--- src/rtl/sa_pkg.sv ---
// Shared systolic-array package: phase codes seen on the array control bus
// and a helper for sizing the phase-length countdown.
// Used by sa_tile_sequencer, the array top and the testbenches.
package sa_pkg;

    // Phase code driven to the array top
    typedef enum logic [1:0] {
        PH_IDLE   = 2'd0,
        PH_WARMUP = 2'd1,
        PH_STEADY = 2'd2,
        PH_DRAIN  = 2'd3
    } phase_e;

    localparam int unsigned PERF_CNT_WIDTH = 16;

    // Width needed to hold the longest phase, k_len_max + NUM_ROW + NUM_COL - 2
    function automatic int unsigned phase_cnt_width(input int unsigned addr_w,
                                                    input int unsigned n_row,
                                                    input int unsigned n_col);
        int unsigned max_len;
        max_len = (32'd1 << addr_w) - 32'd1 + n_row + n_col - 32'd2;
        return (max_len < 32'd2) ? 32'd1 : $clog2(max_len + 32'd1);
    endfunction

endpackage

--- src/rtl/sa_phase_counter.sv ---
// Phase-length countdown: loads a value, decrements toward zero, flags zero.
// Ports:
//   clk, rst        rising-edge clock, synchronous active-high reset
//   i_load          load i_load_val (wins over decrement)
//   i_load_val      value to load (phase length minus one)
//   i_dec           decrement by one, stops at zero
//   o_zero_c        combinational flag, counter equals zero
module sa_phase_counter #(
    parameter int unsigned WIDTH = 8
) (
    input  logic             clk,
    input  logic             rst,
    input  logic             i_load,
    input  logic [WIDTH-1:0] i_load_val,
    input  logic             i_dec,
    output logic             o_zero_c
);

    logic [WIDTH-1:0] cnt_q;

    // Count register
    always_ff @(posedge clk) begin
        if (rst) begin
            cnt_q <= '0;
        end else if (i_load) begin
            cnt_q <= i_load_val;
        end else if (i_dec && (cnt_q != '0)) begin
            cnt_q <= cnt_q - WIDTH'(1);
        end
    end

    assign o_zero_c = (cnt_q == '0);

endmodule

--- src/rtl/sa_tile_sequencer.sv ---
// Tile sequencer for a systolic array: runs IDLE -> WARMUP -> STEADY -> DRAIN
// for one tile per accepted start and publishes the SRAM read windows.
// Optional feature: define SA_SEQ_PERF_CNT_EN to add o_cycle_cnt, the busy
// cycle count of the last completed tile (saturating).
// Ports:
//   clk, rst                 rising-edge clock, synchronous active-high reset
//   i_start                  tile request, honoured when idle or on the final DRAIN cycle
//   i_k_len                  operand vectors per tile (0 is rejected)
//   i_top/left/down_base     first SRAM address of each buffer
//   o_busy                   high from accept until return to IDLE
//   o_done                   one-cycle pulse after DRAIN completes
//   o_err                    one-cycle pulse when a start is rejected
//   o_ctrl_state             phase code (sa_pkg::phase_e)
//   o_*_sram_rd_start/end_addr  read windows, held until the next accept
//   o_cycle_cnt              (SA_SEQ_PERF_CNT_EN only) busy cycles of last tile
module sa_tile_sequencer
    import sa_pkg::*;
#(
    parameter int unsigned NUM_ROW              = 4,
    parameter int unsigned NUM_COL              = 4,
    parameter int unsigned LOG2_SRAM_BANK_DEPTH = 5,
    parameter int unsigned CTRL_WIDTH           = 4
) (
    input  logic                            clk,
    input  logic                            rst,
    input  logic                            i_start,
    input  logic [LOG2_SRAM_BANK_DEPTH-1:0] i_k_len,
    input  logic [LOG2_SRAM_BANK_DEPTH-1:0] i_top_base,
    input  logic [LOG2_SRAM_BANK_DEPTH-1:0] i_left_base,
    input  logic [LOG2_SRAM_BANK_DEPTH-1:0] i_down_base,
    output logic                            o_busy,
    output logic                            o_done,
    output logic                            o_err,
    output logic [CTRL_WIDTH-1:0]           o_ctrl_state,
    output logic [LOG2_SRAM_BANK_DEPTH-1:0] o_top_sram_rd_start_addr,
    output logic [LOG2_SRAM_BANK_DEPTH-1:0] o_top_sram_rd_end_addr,
    output logic [LOG2_SRAM_BANK_DEPTH-1:0] o_left_sram_rd_start_addr,
    output logic [LOG2_SRAM_BANK_DEPTH-1:0] o_left_sram_rd_end_addr,
    output logic [LOG2_SRAM_BANK_DEPTH-1:0] o_down_sram_rd_start_addr,
    output logic [LOG2_SRAM_BANK_DEPTH-1:0] o_down_sram_rd_end_addr
`ifdef SA_SEQ_PERF_CNT_EN
    ,
    output logic [PERF_CNT_WIDTH-1:0]       o_cycle_cnt
`endif
);

    localparam int unsigned AW = LOG2_SRAM_BANK_DEPTH;
    localparam int unsigned CW = phase_cnt_width(LOG2_SRAM_BANK_DEPTH, NUM_ROW, NUM_COL);

    phase_e          state_q;
    phase_e          state_d;
    logic [AW-1:0]   k_len_q;
    logic            cnt_load_c;
    logic [CW-1:0]   cnt_load_val_c;
    logic            cnt_dec_c;
    logic            cnt_zero_c;
    logic            last_c;
    logic            start_window_c;
    logic            accept_c;
    logic            reject_c;
    logic [CW-1:0]   steady_len_m1_c;

    // Final DRAIN cycle doubles as a start window so tiles can run back-to-back
    assign last_c         = (state_q == PH_DRAIN) && cnt_zero_c;
    assign start_window_c = (state_q == PH_IDLE) || last_c;
    assign accept_c       = start_window_c && i_start && (i_k_len != '0);
    assign reject_c       = start_window_c && i_start && (i_k_len == '0);

    // STEADY lasts k_len + NUM_ROW + NUM_COL - 2 cycles; counter holds length - 1
    assign steady_len_m1_c = CW'(k_len_q) + CW'(NUM_ROW + NUM_COL - 32'd3);

    sa_phase_counter #(
        .WIDTH (CW)
    ) u_phase_counter (
        .clk        (clk),
        .rst        (rst),
        .i_load     (cnt_load_c),
        .i_load_val (cnt_load_val_c),
        .i_dec      (cnt_dec_c),
        .o_zero_c   (cnt_zero_c)
    );

    // State register
    always_ff @(posedge clk) begin
        if (rst) begin
            state_q <= PH_IDLE;
        end else begin
            state_q <= state_d;
        end
    end

    // Next-state and phase-counter control
    always_comb begin
        state_d        = state_q;
        cnt_load_c     = 1'b0;
        cnt_load_val_c = '0;
        cnt_dec_c      = 1'b0;
        case (state_q)
            PH_IDLE: begin
                if (accept_c) begin
                    state_d        = PH_WARMUP;
                    cnt_load_c     = 1'b1;
                    cnt_load_val_c = CW'(NUM_COL - 32'd1);
                end
            end
            PH_WARMUP: begin
                if (cnt_zero_c) begin
                    state_d        = PH_STEADY;
                    cnt_load_c     = 1'b1;
                    cnt_load_val_c = steady_len_m1_c;
                end else begin
                    cnt_dec_c = 1'b1;
                end
            end
            PH_STEADY: begin
                if (cnt_zero_c) begin
                    state_d        = PH_DRAIN;
                    cnt_load_c     = 1'b1;
                    cnt_load_val_c = CW'(NUM_ROW - 32'd1);
                end else begin
                    cnt_dec_c = 1'b1;
                end
            end
            PH_DRAIN: begin
                if (cnt_zero_c) begin
                    if (accept_c) begin
                        state_d        = PH_WARMUP;
                        cnt_load_c     = 1'b1;
                        cnt_load_val_c = CW'(NUM_COL - 32'd1);
                    end else begin
                        state_d = PH_IDLE;
                    end
                end else begin
                    cnt_dec_c = 1'b1;
                end
            end
            default: begin
                state_d = PH_IDLE;
            end
        endcase
    end

    assign o_ctrl_state = CTRL_WIDTH'(state_q);

    // Status pulses, latched tile length and read windows
    always_ff @(posedge clk) begin
        if (rst) begin
            o_busy                    <= 1'b0;
            o_done                    <= 1'b0;
            o_err                     <= 1'b0;
            k_len_q                   <= '0;
            o_top_sram_rd_start_addr  <= '0;
            o_top_sram_rd_end_addr    <= '0;
            o_left_sram_rd_start_addr <= '0;
            o_left_sram_rd_end_addr   <= '0;
            o_down_sram_rd_start_addr <= '0;
            o_down_sram_rd_end_addr   <= '0;
        end else begin
            o_busy <= (state_d != PH_IDLE);
            o_done <= last_c;
            o_err  <= reject_c;
            if (accept_c) begin
                k_len_q                   <= i_k_len;
                o_top_sram_rd_start_addr  <= i_top_base;
                o_top_sram_rd_end_addr    <= AW'(i_top_base + i_k_len - AW'(1));
                o_left_sram_rd_start_addr <= i_left_base;
                o_left_sram_rd_end_addr   <= AW'(i_left_base + i_k_len - AW'(1));
                o_down_sram_rd_start_addr <= i_down_base;
                o_down_sram_rd_end_addr   <= AW'(i_down_base + i_k_len - AW'(1));
            end
        end
    end

`ifdef SA_SEQ_PERF_CNT_EN
    logic [PERF_CNT_WIDTH-1:0] tile_cyc_q;
    logic [PERF_CNT_WIDTH-1:0] tile_cyc_inc_c;

    assign tile_cyc_inc_c = (tile_cyc_q == '1) ? tile_cyc_q
                                               : tile_cyc_q + PERF_CNT_WIDTH'(1);

    // Busy-cycle counter; the final DRAIN cycle is included via the increment
    always_ff @(posedge clk) begin
        if (rst) begin
            tile_cyc_q  <= '0;
            o_cycle_cnt <= '0;
        end else begin
            if (accept_c) begin
                tile_cyc_q <= '0;
            end else if (state_q != PH_IDLE) begin
                tile_cyc_q <= tile_cyc_inc_c;
            end
            if (last_c) begin
                o_cycle_cnt <= tile_cyc_inc_c;
            end
        end
    end
`endif

endmodule

--- config.mk ---
export PLATFORM = asap7
export DESIGN_NAME = sa_tile_sequencer
export DESIGN_NICKNAME = d
export VERILOG_FILES = /design/src/rtl/sa_pkg.sv /design/src/rtl/sa_phase_counter.sv /design/src/rtl/sa_tile_sequencer.sv
export SDC_FILE = /design/constraint.sdc
export NUM_CORES = 1
export LEC_CHECK = 0
export ABC_CLOCK_PERIOD_IN_PS = 245
export BUFFER_PORTS_ARGS = -buffer_cell BUFx2_ASAP7_75t_R
export CAP_MARGIN = 10
export CORE_ASPECT_RATIO = 1.25
export CORE_MARGIN = 2
export CORE_UTILIZATION = 30
export CORNER = BC
export DETAILED_ROUTE_END_ITERATION = 12
export PLACE_DENSITY = 0.47
export SLEW_MARGIN = 25
export SYNTH_ARGS = -nofsm -noshare
export SYNTH_HDL_FRONTEND = slang
export SYNTH_SLANG_ARGS = --single-unit
--- constraint.sdc ---
# times in ps, capacitances in fF
create_clock -name clk -period 245 [get_ports clk]
set_clock_uncertainty 10 [all_clocks]
set_input_delay 0 -clock clk [delete_from_list [all_inputs] [get_ports clk]]
set_output_delay 0 -clock clk [all_outputs]
set_load 5 [all_outputs]
==> results of run 1 <==
## worst max-delay path by stage
| stage | from | end | slack, ps | cells past startpoint |
|---|---|---|---|---|
| after global placement | u_phase_counter.cnt_q[3]$_SDFFE_PP0P_ | u_phase_counter.cnt_q[1]$_SDFFE_PP0P_ | 29 | 6 |
| after CTS | u_phase_counter.cnt_q[0]$_SDFFE_PP0P_ | o_top_sram_rd_end_addr[1]$_SDFFE_PP0P_ | 12 | 7 |
| after detailed placement | u_phase_counter.cnt_q[0]$_SDFFE_PP0P_ | u_phase_counter.cnt_q[1]$_SDFFE_PP0P_ | 25 | 6 |
| after floorplan | u_phase_counter.cnt_q[3]$_SDFFE_PP0P_ | o_down_sram_rd_end_addr[3]$_SDFFE_PP0P_ | 38 | 6 |
| final | u_phase_counter.cnt_q[0]$_SDFFE_PP0P_ | o_top_sram_rd_end_addr[1]$_SDFFE_PP0P_ | 9 | 7 |
| after global routing | u_phase_counter.cnt_q[0]$_SDFFE_PP0P_ | o_top_sram_rd_end_addr[1]$_SDFFE_PP0P_ | 3 | 7 |
## cell families (layout without fill, tap and decap cells)
logic type	count (synthesis)	in the layout	synth area share (%)
flip-flops	46	46	34.5
buffers and inverters	73	194	10.8
XOR/XNOR	24	24	9.91
other	1	2	0.113
AO/OA/AOI/OAI	97	97	26.5
AND/OR/NAND/NOR	58	58	14.9
adder cells (fa/ha/maj)	6	6	3.15
## final cells by class
| class | count | area share, % |
|---|---|---|
| Clock buffer | 8 | 2.54 |
| Inverter | 48 | 4.11 |
| Multi-Input combinational cell | 185 | 41.5 |
| Sequential cell | 46 | 26.3 |
| Tap cell | 92 | 5.25 |
| Tie cell | 2 | 0.171 |
| Timing Repair Buffer | 138 | 20.2 |
## repair_timing
action / CTS / global route
hold buffers: 71 / 0
resized for setup: 0 / 0
hold endpoints to repair: 43 / 0
## worst max-delay path, stage by stage (launching register included)
cell and delay, ps:
DFFHQNx1 53, AND5x2 40, AO31x2 24, NAND2x2 26, OR3x1 29, BUFx2 15
AOI21x1 8, BUFx2 15
## stage by stage
| step | cell area [um2] | worst slack, ps | util, % | hold WS [ps] | instances |
|---|---|---|---|---|---|
| floorplan | 38.9 | 38.1 | - | 1.08 | 306 |
| global route | 51.1 | 3.50 | 40.7 | 2.05 | 519 |
| global placement | 44.6 | 28.8 | 35.6 | 12.2 | 440 |
| detailed placement | 44.6 | 25.0 | 35.6 | 11.4 | 440 |
| finish | 51.1 | 8.75 | 40.7 | 2.62 | 519 |
| CTS | 51.1 | 12.4 | 40.7 | 1.04 | 519 |
## cells in the mapped netlist (all sizes together)
master	number
INV	48
DFFHQN	46
AO21	42
OA211	32
BUF	25
XNOR2	20
AND2	12
OR2	9
NAND2	8
AND3	7
AOI21	7
OA21	7
FA	6
NOR2	6
OR3	6
AO32	4
NOR3	4
XOR2	4
AND4	2
OR5	2
AND5	1
AO222	1
AO31	1
AOI221	1
AOI22	1
OAI21	1
OR4	1
TIELO	1
## metal layers
layer  track usage (%)  wire length, um
M3                11.3              537
M4                2.08               61
M2                10.0              365
M5                1.49               38
M7                   0                0
M6                   0                0
## where the power goes
part           total [mW]  internal [mW]  switching (mW)
Sequential          0.480          0.428          0.0516
Clock               0.243          0.141           0.102
Combinational       0.913          0.443           0.470
## flip-flops by register name, indices dropped and copies added (netlist names), 5 cells and up
register,flops
u_phase_counter.cnt_q,6
k_len_q,5
o_down_sram_rd_end_addr,5
o_down_sram_rd_start_addr,5
o_left_sram_rd_end_addr,5
o_left_sram_rd_start_addr,5
o_top_sram_rd_end_addr,5
o_top_sram_rd_start_addr,5
==> results.md, run 1 <==
- Outcome: finished, final reports clean
- Fillers: 655
- Initial Util: a little under a third
- Netlist cell types: 35
- DRC Markers: 0
- Vias in the first global route: 3,031
- First-pass GRT wire length: 1570 um
- Post-layout min period: 236 ps
- # diodes: 0
- Hold path startpoint: i_k_len[0]
- WP data required: 273 ps
- CTS Buffer Depth: 2
- Final Hold Viols: 0
- Synth Cell Area: just under 40 um2
- Syn Area/Cell: approximately 0.13 um2
- RSZ-0062 raised after global routing: false
- Max cap viols: 0
- First drt pass iteration count: 3
- Setup CP Type: register to register
- Final nets: between 400 and 500
- WL final: 1000 um
- Pin count of the biggest net entering global routing: 38
- Total CTS buffers: 5
- Fmax: 4230 MHz
- R2r worst-path depth: 7
- Worst-skew pair later-pin latency: between 40 and 50 ps
- Area Overhead vs Synth: 31.5%
- Reg2reg setup slack: 9 ps
- Total grt overflow: 0
- Root Buffer: BUFx4
- Worst setup EP type: register
- FF-to-FF Start: u_phase_counter.cnt_q[0]$_SDFFE_PP0P_
- Final ANT Viol Nets: 0
- # rows: 46
- YS warnings: 1
- CTS Sinks: 46
- Die area: about 240 um2
- Hold Crit Class: input port to register
- Multi-input logic area: approximately 21 um2
- Crit Path Max Fanout: 25
- DR WL/cell: 1.93 um
- Yosys reg bits: 46
- Buffers on Ports: 57
- Slew margin rel.: 75.2%
- Count of final max-slew check failures: 0
- Worst-Margin Slew: a little under 80 ps
- Total chip power: 1.64 mW
- Final HPWL DP: 689 um
- Crit start category: register
- CTS H-tree depth: 2
- Share of layout cells above drive strength 1: between 50% and 60%
- Final setup violating endpoints: 0
- Setup Buffers After CTS: 0
- Leakage power: around 31 nW
- # IOs: 60
- Clock transition at the registers of the reported paths: between 20 and 25 ps
- Synth top area cells: DFFHQNx1 (35%), OA211x2 (9.6%), AO21x1 (9.0%)
- Core area: 125 um2
- Top cell type's share of synthesized area: 34.5%
- Routability cong.: 0.561
- Synth Instances: 305
- Hold endpoint: o_down_sram_rd_end_addr[0]$_SDFFE_PP0P_
- Sequential share of the synthesized area: between 30% and 40%
- Via density: 5.86
- Gr usage total: under 10%
- Vias: between 3,000 and 4,000
- Critical R2R Capture: o_top_sram_rd_end_addr[1]$_SDFFE_PP0P_
- Most common cell after layout, fill and taps aside: BUFx2
- DR iter-0 viols: 75
- Final TNS setup: 0 ps
- Die W: 14.2 um
- Chip Height: 16.7 um
- Cell taking the most area after synthesis: DFFHQNx1
- CTS tree: built
- FF+latch area: 13.4 um2
- Power per standard cell area: 32,000 mW/mm2
- Final period util: 96.4%
- Most frequent cells in the layout: BUFx2 (128), INVx1 (48), DFFHQNx1 (46)
- WHS Path Cells: 4
- Crit path DAT: 264 ps
- Max VDD drop: slightly above 0.009 V
No activity file was read; power rests on OpenSTA's default activity.
==> inputs of run 2 (changes only) <==
- ABC_AREA: not set -> 1
==> results.md, run 2 <==
- Main combinational cell family by area after synthesis: compound AO/OA/AOI/OAI gates (unchanged)
- CTS H-tree depth: 2 (unchanged)
- Simple-Gate Fraction of Synth Area: 13.9% (was 14.9%)
- # IOs: 60 (unchanged)
- Synth top area cells: DFFHQNx1 (34%), OA21x2 (18%), XOR2x2 (6.9%) (was DFFHQNx1 (35%), OA211x2 (9.6%), AO21x1 (9.0%))
- Final nets: 466 (was 455)
- Max cap viols: 0 (unchanged)
- Final setup violating endpoints: 0 (unchanged)
- DR iter-0 viols: 30 (was 75)
- Synth Instances: 305 (unchanged)
- Final period util: 97.8% (was 96.4%)
- RSZ-0062 raised after global routing: false (unchanged)
- Outcome: finished, final reports clean (unchanged)
- Chip Height: 16.8 um (was 16.7 um)
- Worst setup EP type: register (unchanged)
- Sequential share of the synthesized area: 34.1% (was 34.5%)
- M4 Routed Length: 76 um (was 61 um)
- Adder-Cell Fraction of Synth Area: 3.12% (was 3.15%)
- Area Overhead vs Synth: 31.6% (was 31.5%)
- Slew margin rel.: 77.9% (was 75.2%)
- Final Hold Viols: 0 (unchanged)
- Die area: 239 um2 (was 237 um2)
- # rows: 46 (unchanged)
- Syn Area/Cell: 0.129 um2 (was 0.127 um2)
- DR WL/cell: 1.68 um (was 1.93 um)
- Leakage power: 32.1 nW (was 31.4 nW)
- Fillers: 688 (was 655)
- Core area: 126 um2 (was 125 um2)
- # diodes: 0 (unchanged)
- Setup CP Type: register to register (unchanged)
- First-pass GRT wire length: 1440 um (was 1570 um)
- Number of flip-flops in the largest register: 6 (unchanged)
- Topmost layer with routed signal wires: M5 (unchanged)
- Final ANT Viol Nets: 0 (unchanged)
- Post-synth top flop: DFFHQNx1 (unchanged)
- Worst-Margin Slew: 70.8 ps (was 79.3 ps)
- Die W: 14.2 um (about the same)
- WP data required: 272 ps (was 273 ps)
- Gr usage total: 4.68% (was 5.16%)
- Biggest register: u_phase_counter.cnt_q (unchanged)
- Root Buffer: BUFx4 (unchanged)
- CTS Buffer Depth: 2 (unchanged)
- Count of final max-slew check failures: 0 (unchanged)
- Power per standard cell area: 34,900 mW/mm2 (was 32,000 mW/mm2)
- FF-to-FF Start: u_phase_counter.cnt_q[0]$_SDFFE_PP0P_ (unchanged)
- R2r worst-path depth: 7 (unchanged)
- Post-layout min period: 240 ps (was 236 ps)
- Fmax: 4170 MHz (was 4230 MHz)
- Top-count cell post-synth: OA21x2 (was INVx1)
- First drt pass iteration count: 3 (unchanged)
- Crit start category: register (unchanged)
- Via density: 5.50 (was 5.86)
- WL final: 891 um (was 1000 um)
- Netlist cell types: 27 (was 35)
- Post-DP Area: 45.0 um2 (was 44.6 um2)
- Synth top cells by count: OA21x2 (68), INVx1 (49), DFFHQNx1 (46) (was INVx1 (48), DFFHQNx1 (46), AO21x1 (40))
- Vias: 2,913 (was 3,040)
- Share of layout cells above drive strength 1: 59.8% (was 55.5%)
- Total CTS buffers: 5 (unchanged)
- Most frequent cells in the layout: BUFx2 (137), OA21x2 (68), INVx1 (49) (was BUFx2 (128), INVx1 (48), DFFHQNx1 (46))
- Xor-xnor portion of the synthesized cell area: 11.8% (was 9.91%)
- Crit path DAT: 267 ps (was 264 ps)
- Yosys reg bits: 46 (unchanged)
- CTS tree: built (unchanged)
- Critical R2R Capture: o_top_sram_rd_start_addr[0]$_SDFFE_PP0P_ (was o_top_sram_rd_end_addr[1]$_SDFFE_PP0P_)
- Total grt overflow: 0 (unchanged)
- Post-synth ARST share: 0% (unchanged)
- Initial Util: 31.2% (was 31.0%)
- Pin count of the biggest net entering global routing: 38 (unchanged)
- Hold endpoint: o_left_sram_rd_start_addr[0]$_SDFFE_PP0P_ (was o_down_sram_rd_end_addr[0]$_SDFFE_PP0P_)
- Final Instance Area: 51.7 um2 (was 51.1 um2)
- CTS Sinks: 46 (unchanged)
- WHS Path Cells: 5 (was 4)
- Post-synthesis compound-gate area fraction: 26.6% (was 26.5%)
- Reg2reg setup slack: 5 ps (was 9 ps)
- Final HPWL DP: 640 um (was 689 um)
- Vias in the first global route: 2,884 (was 3,031)
- WHS: 1.64 ps (was 2.62 ps)
- M3 wire length: 433 um (was 537 um)
- Top cell type's share of synthesized area: 34.1% (was 34.5%)
- Hold Crit Class: input port to register (unchanged)
- Buffers on Ports: 57 (unchanged)
- Cell taking the most area after synthesis: DFFHQNx1 (unchanged)
- Routability cong.: 0.520 (was 0.561)
- Most common cell after layout, fill and taps aside: BUFx2 (unchanged)
- Max VDD drop: 0.0103 V (was 0.00910 V)
- Hold path startpoint: i_left_base[0] (was i_k_len[0])
- Setup Buffers After CTS: 0 (unchanged)
- Synth Cell Area: 39.3 um2 (was 38.8 um2)
- Crit Path Max Fanout: 37 (was 25)
- YS warnings: 1 (unchanged)
- Clock transition at the registers of the reported paths: 20 ps (was 21 ps)
- WL M2: 348 um (was 365 um)
- DRC Markers: 0 (unchanged)
- Final TNS setup: 0 ps (unchanged)
- Worst-skew pair later-pin latency: 43 ps (was 44 ps)
[run 2: per-layer routing]
| layer | vias to the layer above | global-route usage [%] |
|---|---|---|
| M1 | 1205 | - |
| M5 | 0 | 1.48 |
| M4 | 32 | 2.44 |
| M7 | - | 0 |
| M6 | 0 | 0 |
| M2 | 1568 | 9.61 |
| M3 | 108 | 9.28 |
[run 2: cell type report]
class | count | area [um2] | area share [%]
flip-flops and latches | 46 | 13.4 | 25.9
clock buffers | 8 | 0.933 | 1.80
well taps | 92 | 2.68 | 5.19
tie cells | 2 | 0.0875 | 0.169
repair buffers | 142 | 10.5 | 20.3
multi-input cells | 189 | 21.8 | 42.1
inverters | 51 | 2.32 | 4.48
[run 2: timing repair]
item | in CTS | in global routing
hold buffers | 79 | 0
setup endpoints to repair | 0 | 0
gates resized for setup | 0 | 0
endpoints found under the hold margin | 44 | 0
[run 2: through the flow]
| stage | utilization (%) | std cells | total power [mW] | setup WS (ps) |
|---|---|---|---|---|
| 6_report | 41.0 | 530 | 1.81 | 5.47 |
| 3_3_place_gp | 35.7 | 443 | 1.58 | 11.7 |
| 2_1_floorplan | - | 306 | 1.44 | 39.5 |
| 5_1_grt | 41.0 | 530 | 1.88 | 0.381 |
| 3_5_place_dp | 35.7 | 443 | 1.57 | 8.47 |
| 4_1_cts | 41.0 | 530 | 1.82 | 11.6 |
[run 2: kinds of logic (layout without fill, tap and decap cells)]
group	after synthesis	count (layout)
AND/OR/NAND/NOR	55	55
buffers and inverters	69	201
adder cells (fa/ha/maj)	6	6
other	1	2
XOR/XNOR	29	29
flip-flops	46	46
AO/OA/AOI/OAI	99	99
[run 2: where the power goes]
| group | leakage, nW | total [mW] | internal, mW | switching [mW] |
|---|---|---|---|---|
| clock network | 0.739 | 0.188 | 0.0917 | 0.0965 |
| logic | 23.9 | 1.10 | 0.476 | 0.625 |
| registers | 7.43 | 0.519 | 0.470 | 0.0491 |
| total | 32.1 | 1.81 | 1.04 | 0.770 |
[run 2: worst max-delay path by stage]
stage	to	slack (ps)	start
after CTS	k_len_q[3]$_SDFFE_PP0P_	12	u_phase_counter.cnt_q[0]$_SDFFE_PP0P_
after detailed placement	k_len_q[3]$_SDFFE_PP0P_	8	u_phase_counter.cnt_q[0]$_SDFFE_PP0P_
after global routing	o_top_sram_rd_start_addr[1]$_SDFFE_PP0P_	0.4	u_phase_counter.cnt_q[0]$_SDFFE_PP0P_
after floorplan	o_down_sram_rd_end_addr[0]$_SDFFE_PP0P_	40	u_phase_counter.cnt_q[0]$_SDFFE_PP0P_
after global placement	k_len_q[3]$_SDFFE_PP0P_	12	u_phase_counter.cnt_q[0]$_SDFFE_PP0P_
final	o_top_sram_rd_start_addr[0]$_SDFFE_PP0P_	5	u_phase_counter.cnt_q[0]$_SDFFE_PP0P_
[run 2: critical path: stages, from the launching register on]
cell and delay (ps):
DFFHQNx1 52, NAND2x2 26, NOR3x2 17, OAI21x1 19, NOR2x2 26, INVx6 24, OA21x2 26, BUFx2 13
==> inputs of run 3 (changes only) <==
- MAX_ROUTING_LAYER: not set -> M5
==> results.md, run 3 (synthesized netlist as in run 2, its figures left out) <==
- CTS H-tree depth: 2 (unchanged)
- Worst-Margin Slew: 68.3 ps (was 70.8 ps)
- # diodes: 0 (unchanged)
- Multi-input logic area: 21.8 um2 (unchanged)
- Fillers: 669 (was 688)
- Gr usage total: 6.11% (was 4.68%)
- M4 Routed Length: 94 um (was 76 um)
- M3 wire length: 432 um (was 433 um)
- CTS tree: built (unchanged)
- First drt pass iteration count: 3 (unchanged)
- Worst setup EP type: register (unchanged)
- Final period util: 95.9% (was 97.8%)
- # IOs: 60 (unchanged)
- R2r worst-path depth: 7 (unchanged)
- Die area: 239 um2 (unchanged)
- Final ANT Viol Nets: 0 (unchanged)
- Final HPWL DP: 637 um (was 640 um)
- Vias in the first global route: 2,975 (was 2,884)
- DR iter-0 viols: 49 (was 30)
- Crit start category: register (unchanged)
- Most frequent cells in the layout: BUFx2 (136), OA21x2 (68), INVx1 (49) (was BUFx2 (137), OA21x2 (68), INVx1 (49))
- Die W: 14.2 um (unchanged)
- Leakage power: 31.8 nW (was 32.1 nW)
- Pin count of the biggest net entering global routing: 38 (unchanged)
- CTS Sinks: 46 (unchanged)
- Max VDD drop: 0.00808 V (was 0.0103 V)
- First-pass GRT wire length: 1430 um (was 1440 um)
- # rows: 46 (unchanged)
- DRC Markers: 0 (unchanged)
- Final setup violating endpoints: 0 (unchanged)
- Max cap viols: 0 (unchanged)
- Most common cell after layout, fill and taps aside: BUFx2 (unchanged)
- Biggest register: u_phase_counter.cnt_q (unchanged)
- Share of layout cells above drive strength 1: 59.9% (was 59.8%)
- FF-to-FF Start: u_phase_counter.cnt_q[0]$_SDFFE_PP0P_ (unchanged)
- Root Buffer: BUFx4 (unchanged)
- FF+latch area: 13.4 um2 (about the same)
- Initial Util: 31.2% (unchanged)
- Fmax: 4250 MHz (was 4170 MHz)
- CTS Buffer Depth: 2 (unchanged)
- Count of final max-slew check failures: 0 (unchanged)
- Total grt overflow: 0 (unchanged)
- Hold path startpoint: i_left_base[0] (unchanged)
- Worst-skew pair later-pin latency: 43 ps (about the same)
- WHS Path Cells: 5 (unchanged)
- Vias: 2,870 (was 2,913)
- WHS: 2.30 ps (was 1.64 ps)
- Power per standard cell area: 34,500 mW/mm2 (was 34,900 mW/mm2)
- WL final: 895 um (was 891 um)
- Clock transition at the registers of the reported paths: 19 ps (was 20 ps)
- Total CTS buffers: 5 (unchanged)
- Final nets: 466 (unchanged)
- WP data required: 271 ps (was 272 ps)
- Final TNS setup: 0 ps (unchanged)
- WL M2: 330 um (was 348 um)
- Number of flip-flops in the largest register: 6 (unchanged)
- Area Overhead vs Synth: 30.9% (was 31.6%)
- Setup CP Type: register to register (unchanged)
- Crit Path Max Fanout: 37 (unchanged)
- Hold endpoint: o_left_sram_rd_start_addr[0]$_SDFFE_PP0P_ (unchanged)
- RSZ-0062 raised after global routing: false (unchanged)
- Routability cong.: 0.555 (was 0.520)
- Buffers on Ports: 57 (unchanged)
- Setup Buffers After CTS: 0 (unchanged)
- DR WL/cell: 1.70 um (was 1.68 um)
- Via density: 5.44 (was 5.50)
- Critical R2R Capture: o_left_sram_rd_start_addr[2]$_SDFFE_PP0P_ (was o_top_sram_rd_start_addr[0]$_SDFFE_PP0P_)
- Final Hold Viols: 0 (unchanged)
- Post-layout min period: 235 ps (was 240 ps)
- Core area: 126 um2 (unchanged)
- Chip Height: 16.8 um (unchanged)
- Reg2reg setup slack: 10 ps (was 5 ps)
- Hold Crit Class: input port to register (unchanged)
- Slew margin rel.: 78.7% (was 77.9%)
- Outcome: finished, final reports clean (unchanged)
- Crit path DAT: 262 ps (was 267 ps)
## run 3: cell types whose count changed in the layout (fill, tap and decap cells not counted), sizes merged
cell  delta
BUF      -2
## run 3: worst max-delay path, cell delays in order, from the launching register on
cell and delay [ps]:
DFFHQNx2 53, NAND2x2 23, NOR3x2 17, OAI21x1 19, NOR2x2 26, INVx6 24, OA21x2 25, BUFx2 13
## run 3: metal layers
metal | vias up | GRT usage, % | part of all wire [%]
M7 | - | - | 0
M6 | 0 | - | 0
M5 | 0 | 1.58 | 4.4
M4 | 35 | 2.71 | 11
M3 | 121 | 9.35 | 48
M2 | 1511 | 9.31 | 37
M1 | 1203 | - | -
## run 3: worst max-delay path by stage
stage | from | endpoint | slack, ps | cells after the start
finish | u_phase_counter.cnt_q[0]$_SDFFE_PP0P_ | o_left_sram_rd_start_addr[2]$_SDFFE_PP0P_ | 10 | 7
global route | u_phase_counter.cnt_q[0]$_SDFFE_PP0P_ | o_left_sram_rd_start_addr[2]$_SDFFE_PP0P_ | 3 | 7
CTS | u_phase_counter.cnt_q[0]$_SDFFE_PP0P_ | u_phase_counter.cnt_q[0]$_SDFFE_PP0P_ | 11 | 9
detailed placement | u_phase_counter.cnt_q[0]$_SDFFE_PP0P_ | k_len_q[3]$_SDFFE_PP0P_ | 10 | 7
global placement | u_phase_counter.cnt_q[0]$_SDFFE_PP0P_ | k_len_q[3]$_SDFFE_PP0P_ | 12 | 7
floorplan | u_phase_counter.cnt_q[0]$_SDFFE_PP0P_ | o_down_sram_rd_end_addr[0]$_SDFFE_PP0P_ | 40 | 7
## run 3: final cells by class
| class | count | area share [%] |
|---|---|---|
| Timing Repair Buffer | 142 | 20.4 |
| Inverter | 51 | 4.51 |
| Sequential cell | 46 | 26.1 |
| Clock buffer | 6 | 1.22 |
| Tap cell | 92 | 5.22 |
| Multi-Input combinational cell | 189 | 42.4 |
| Tie cell | 2 | 0.170 |
## run 3: through the flow
stage	utilization, %	worst slack (ps)	total power [mW]	instance area (um2)	instances
2_1_floorplan	-	39.5	1.44	39.4	306
3_3_place_gp	35.7	11.6	1.58	45.0	443
3_5_place_dp	35.7	9.67	1.57	45.0	443
4_1_cts	40.8	11.2	1.79	51.4	528
5_1_grt	40.8	3.05	1.84	51.4	528
6_report	40.8	9.93	1.78	51.4	528
## run 3: where the power goes
part	leakage, nW	internal [mW]	switching (mW)
registers	7.46	0.471	0.0487
clock network	0.468	0.0593	0.0936
logic	23.9	0.476	0.627
total	31.8	1.01	0.769
## run 3: what timing repair did
item	in CTS	in global routing
resized for setup	0	1
hold endpoints to repair	44	0
hold buffers	79	0
setup endpoints to repair	0	1
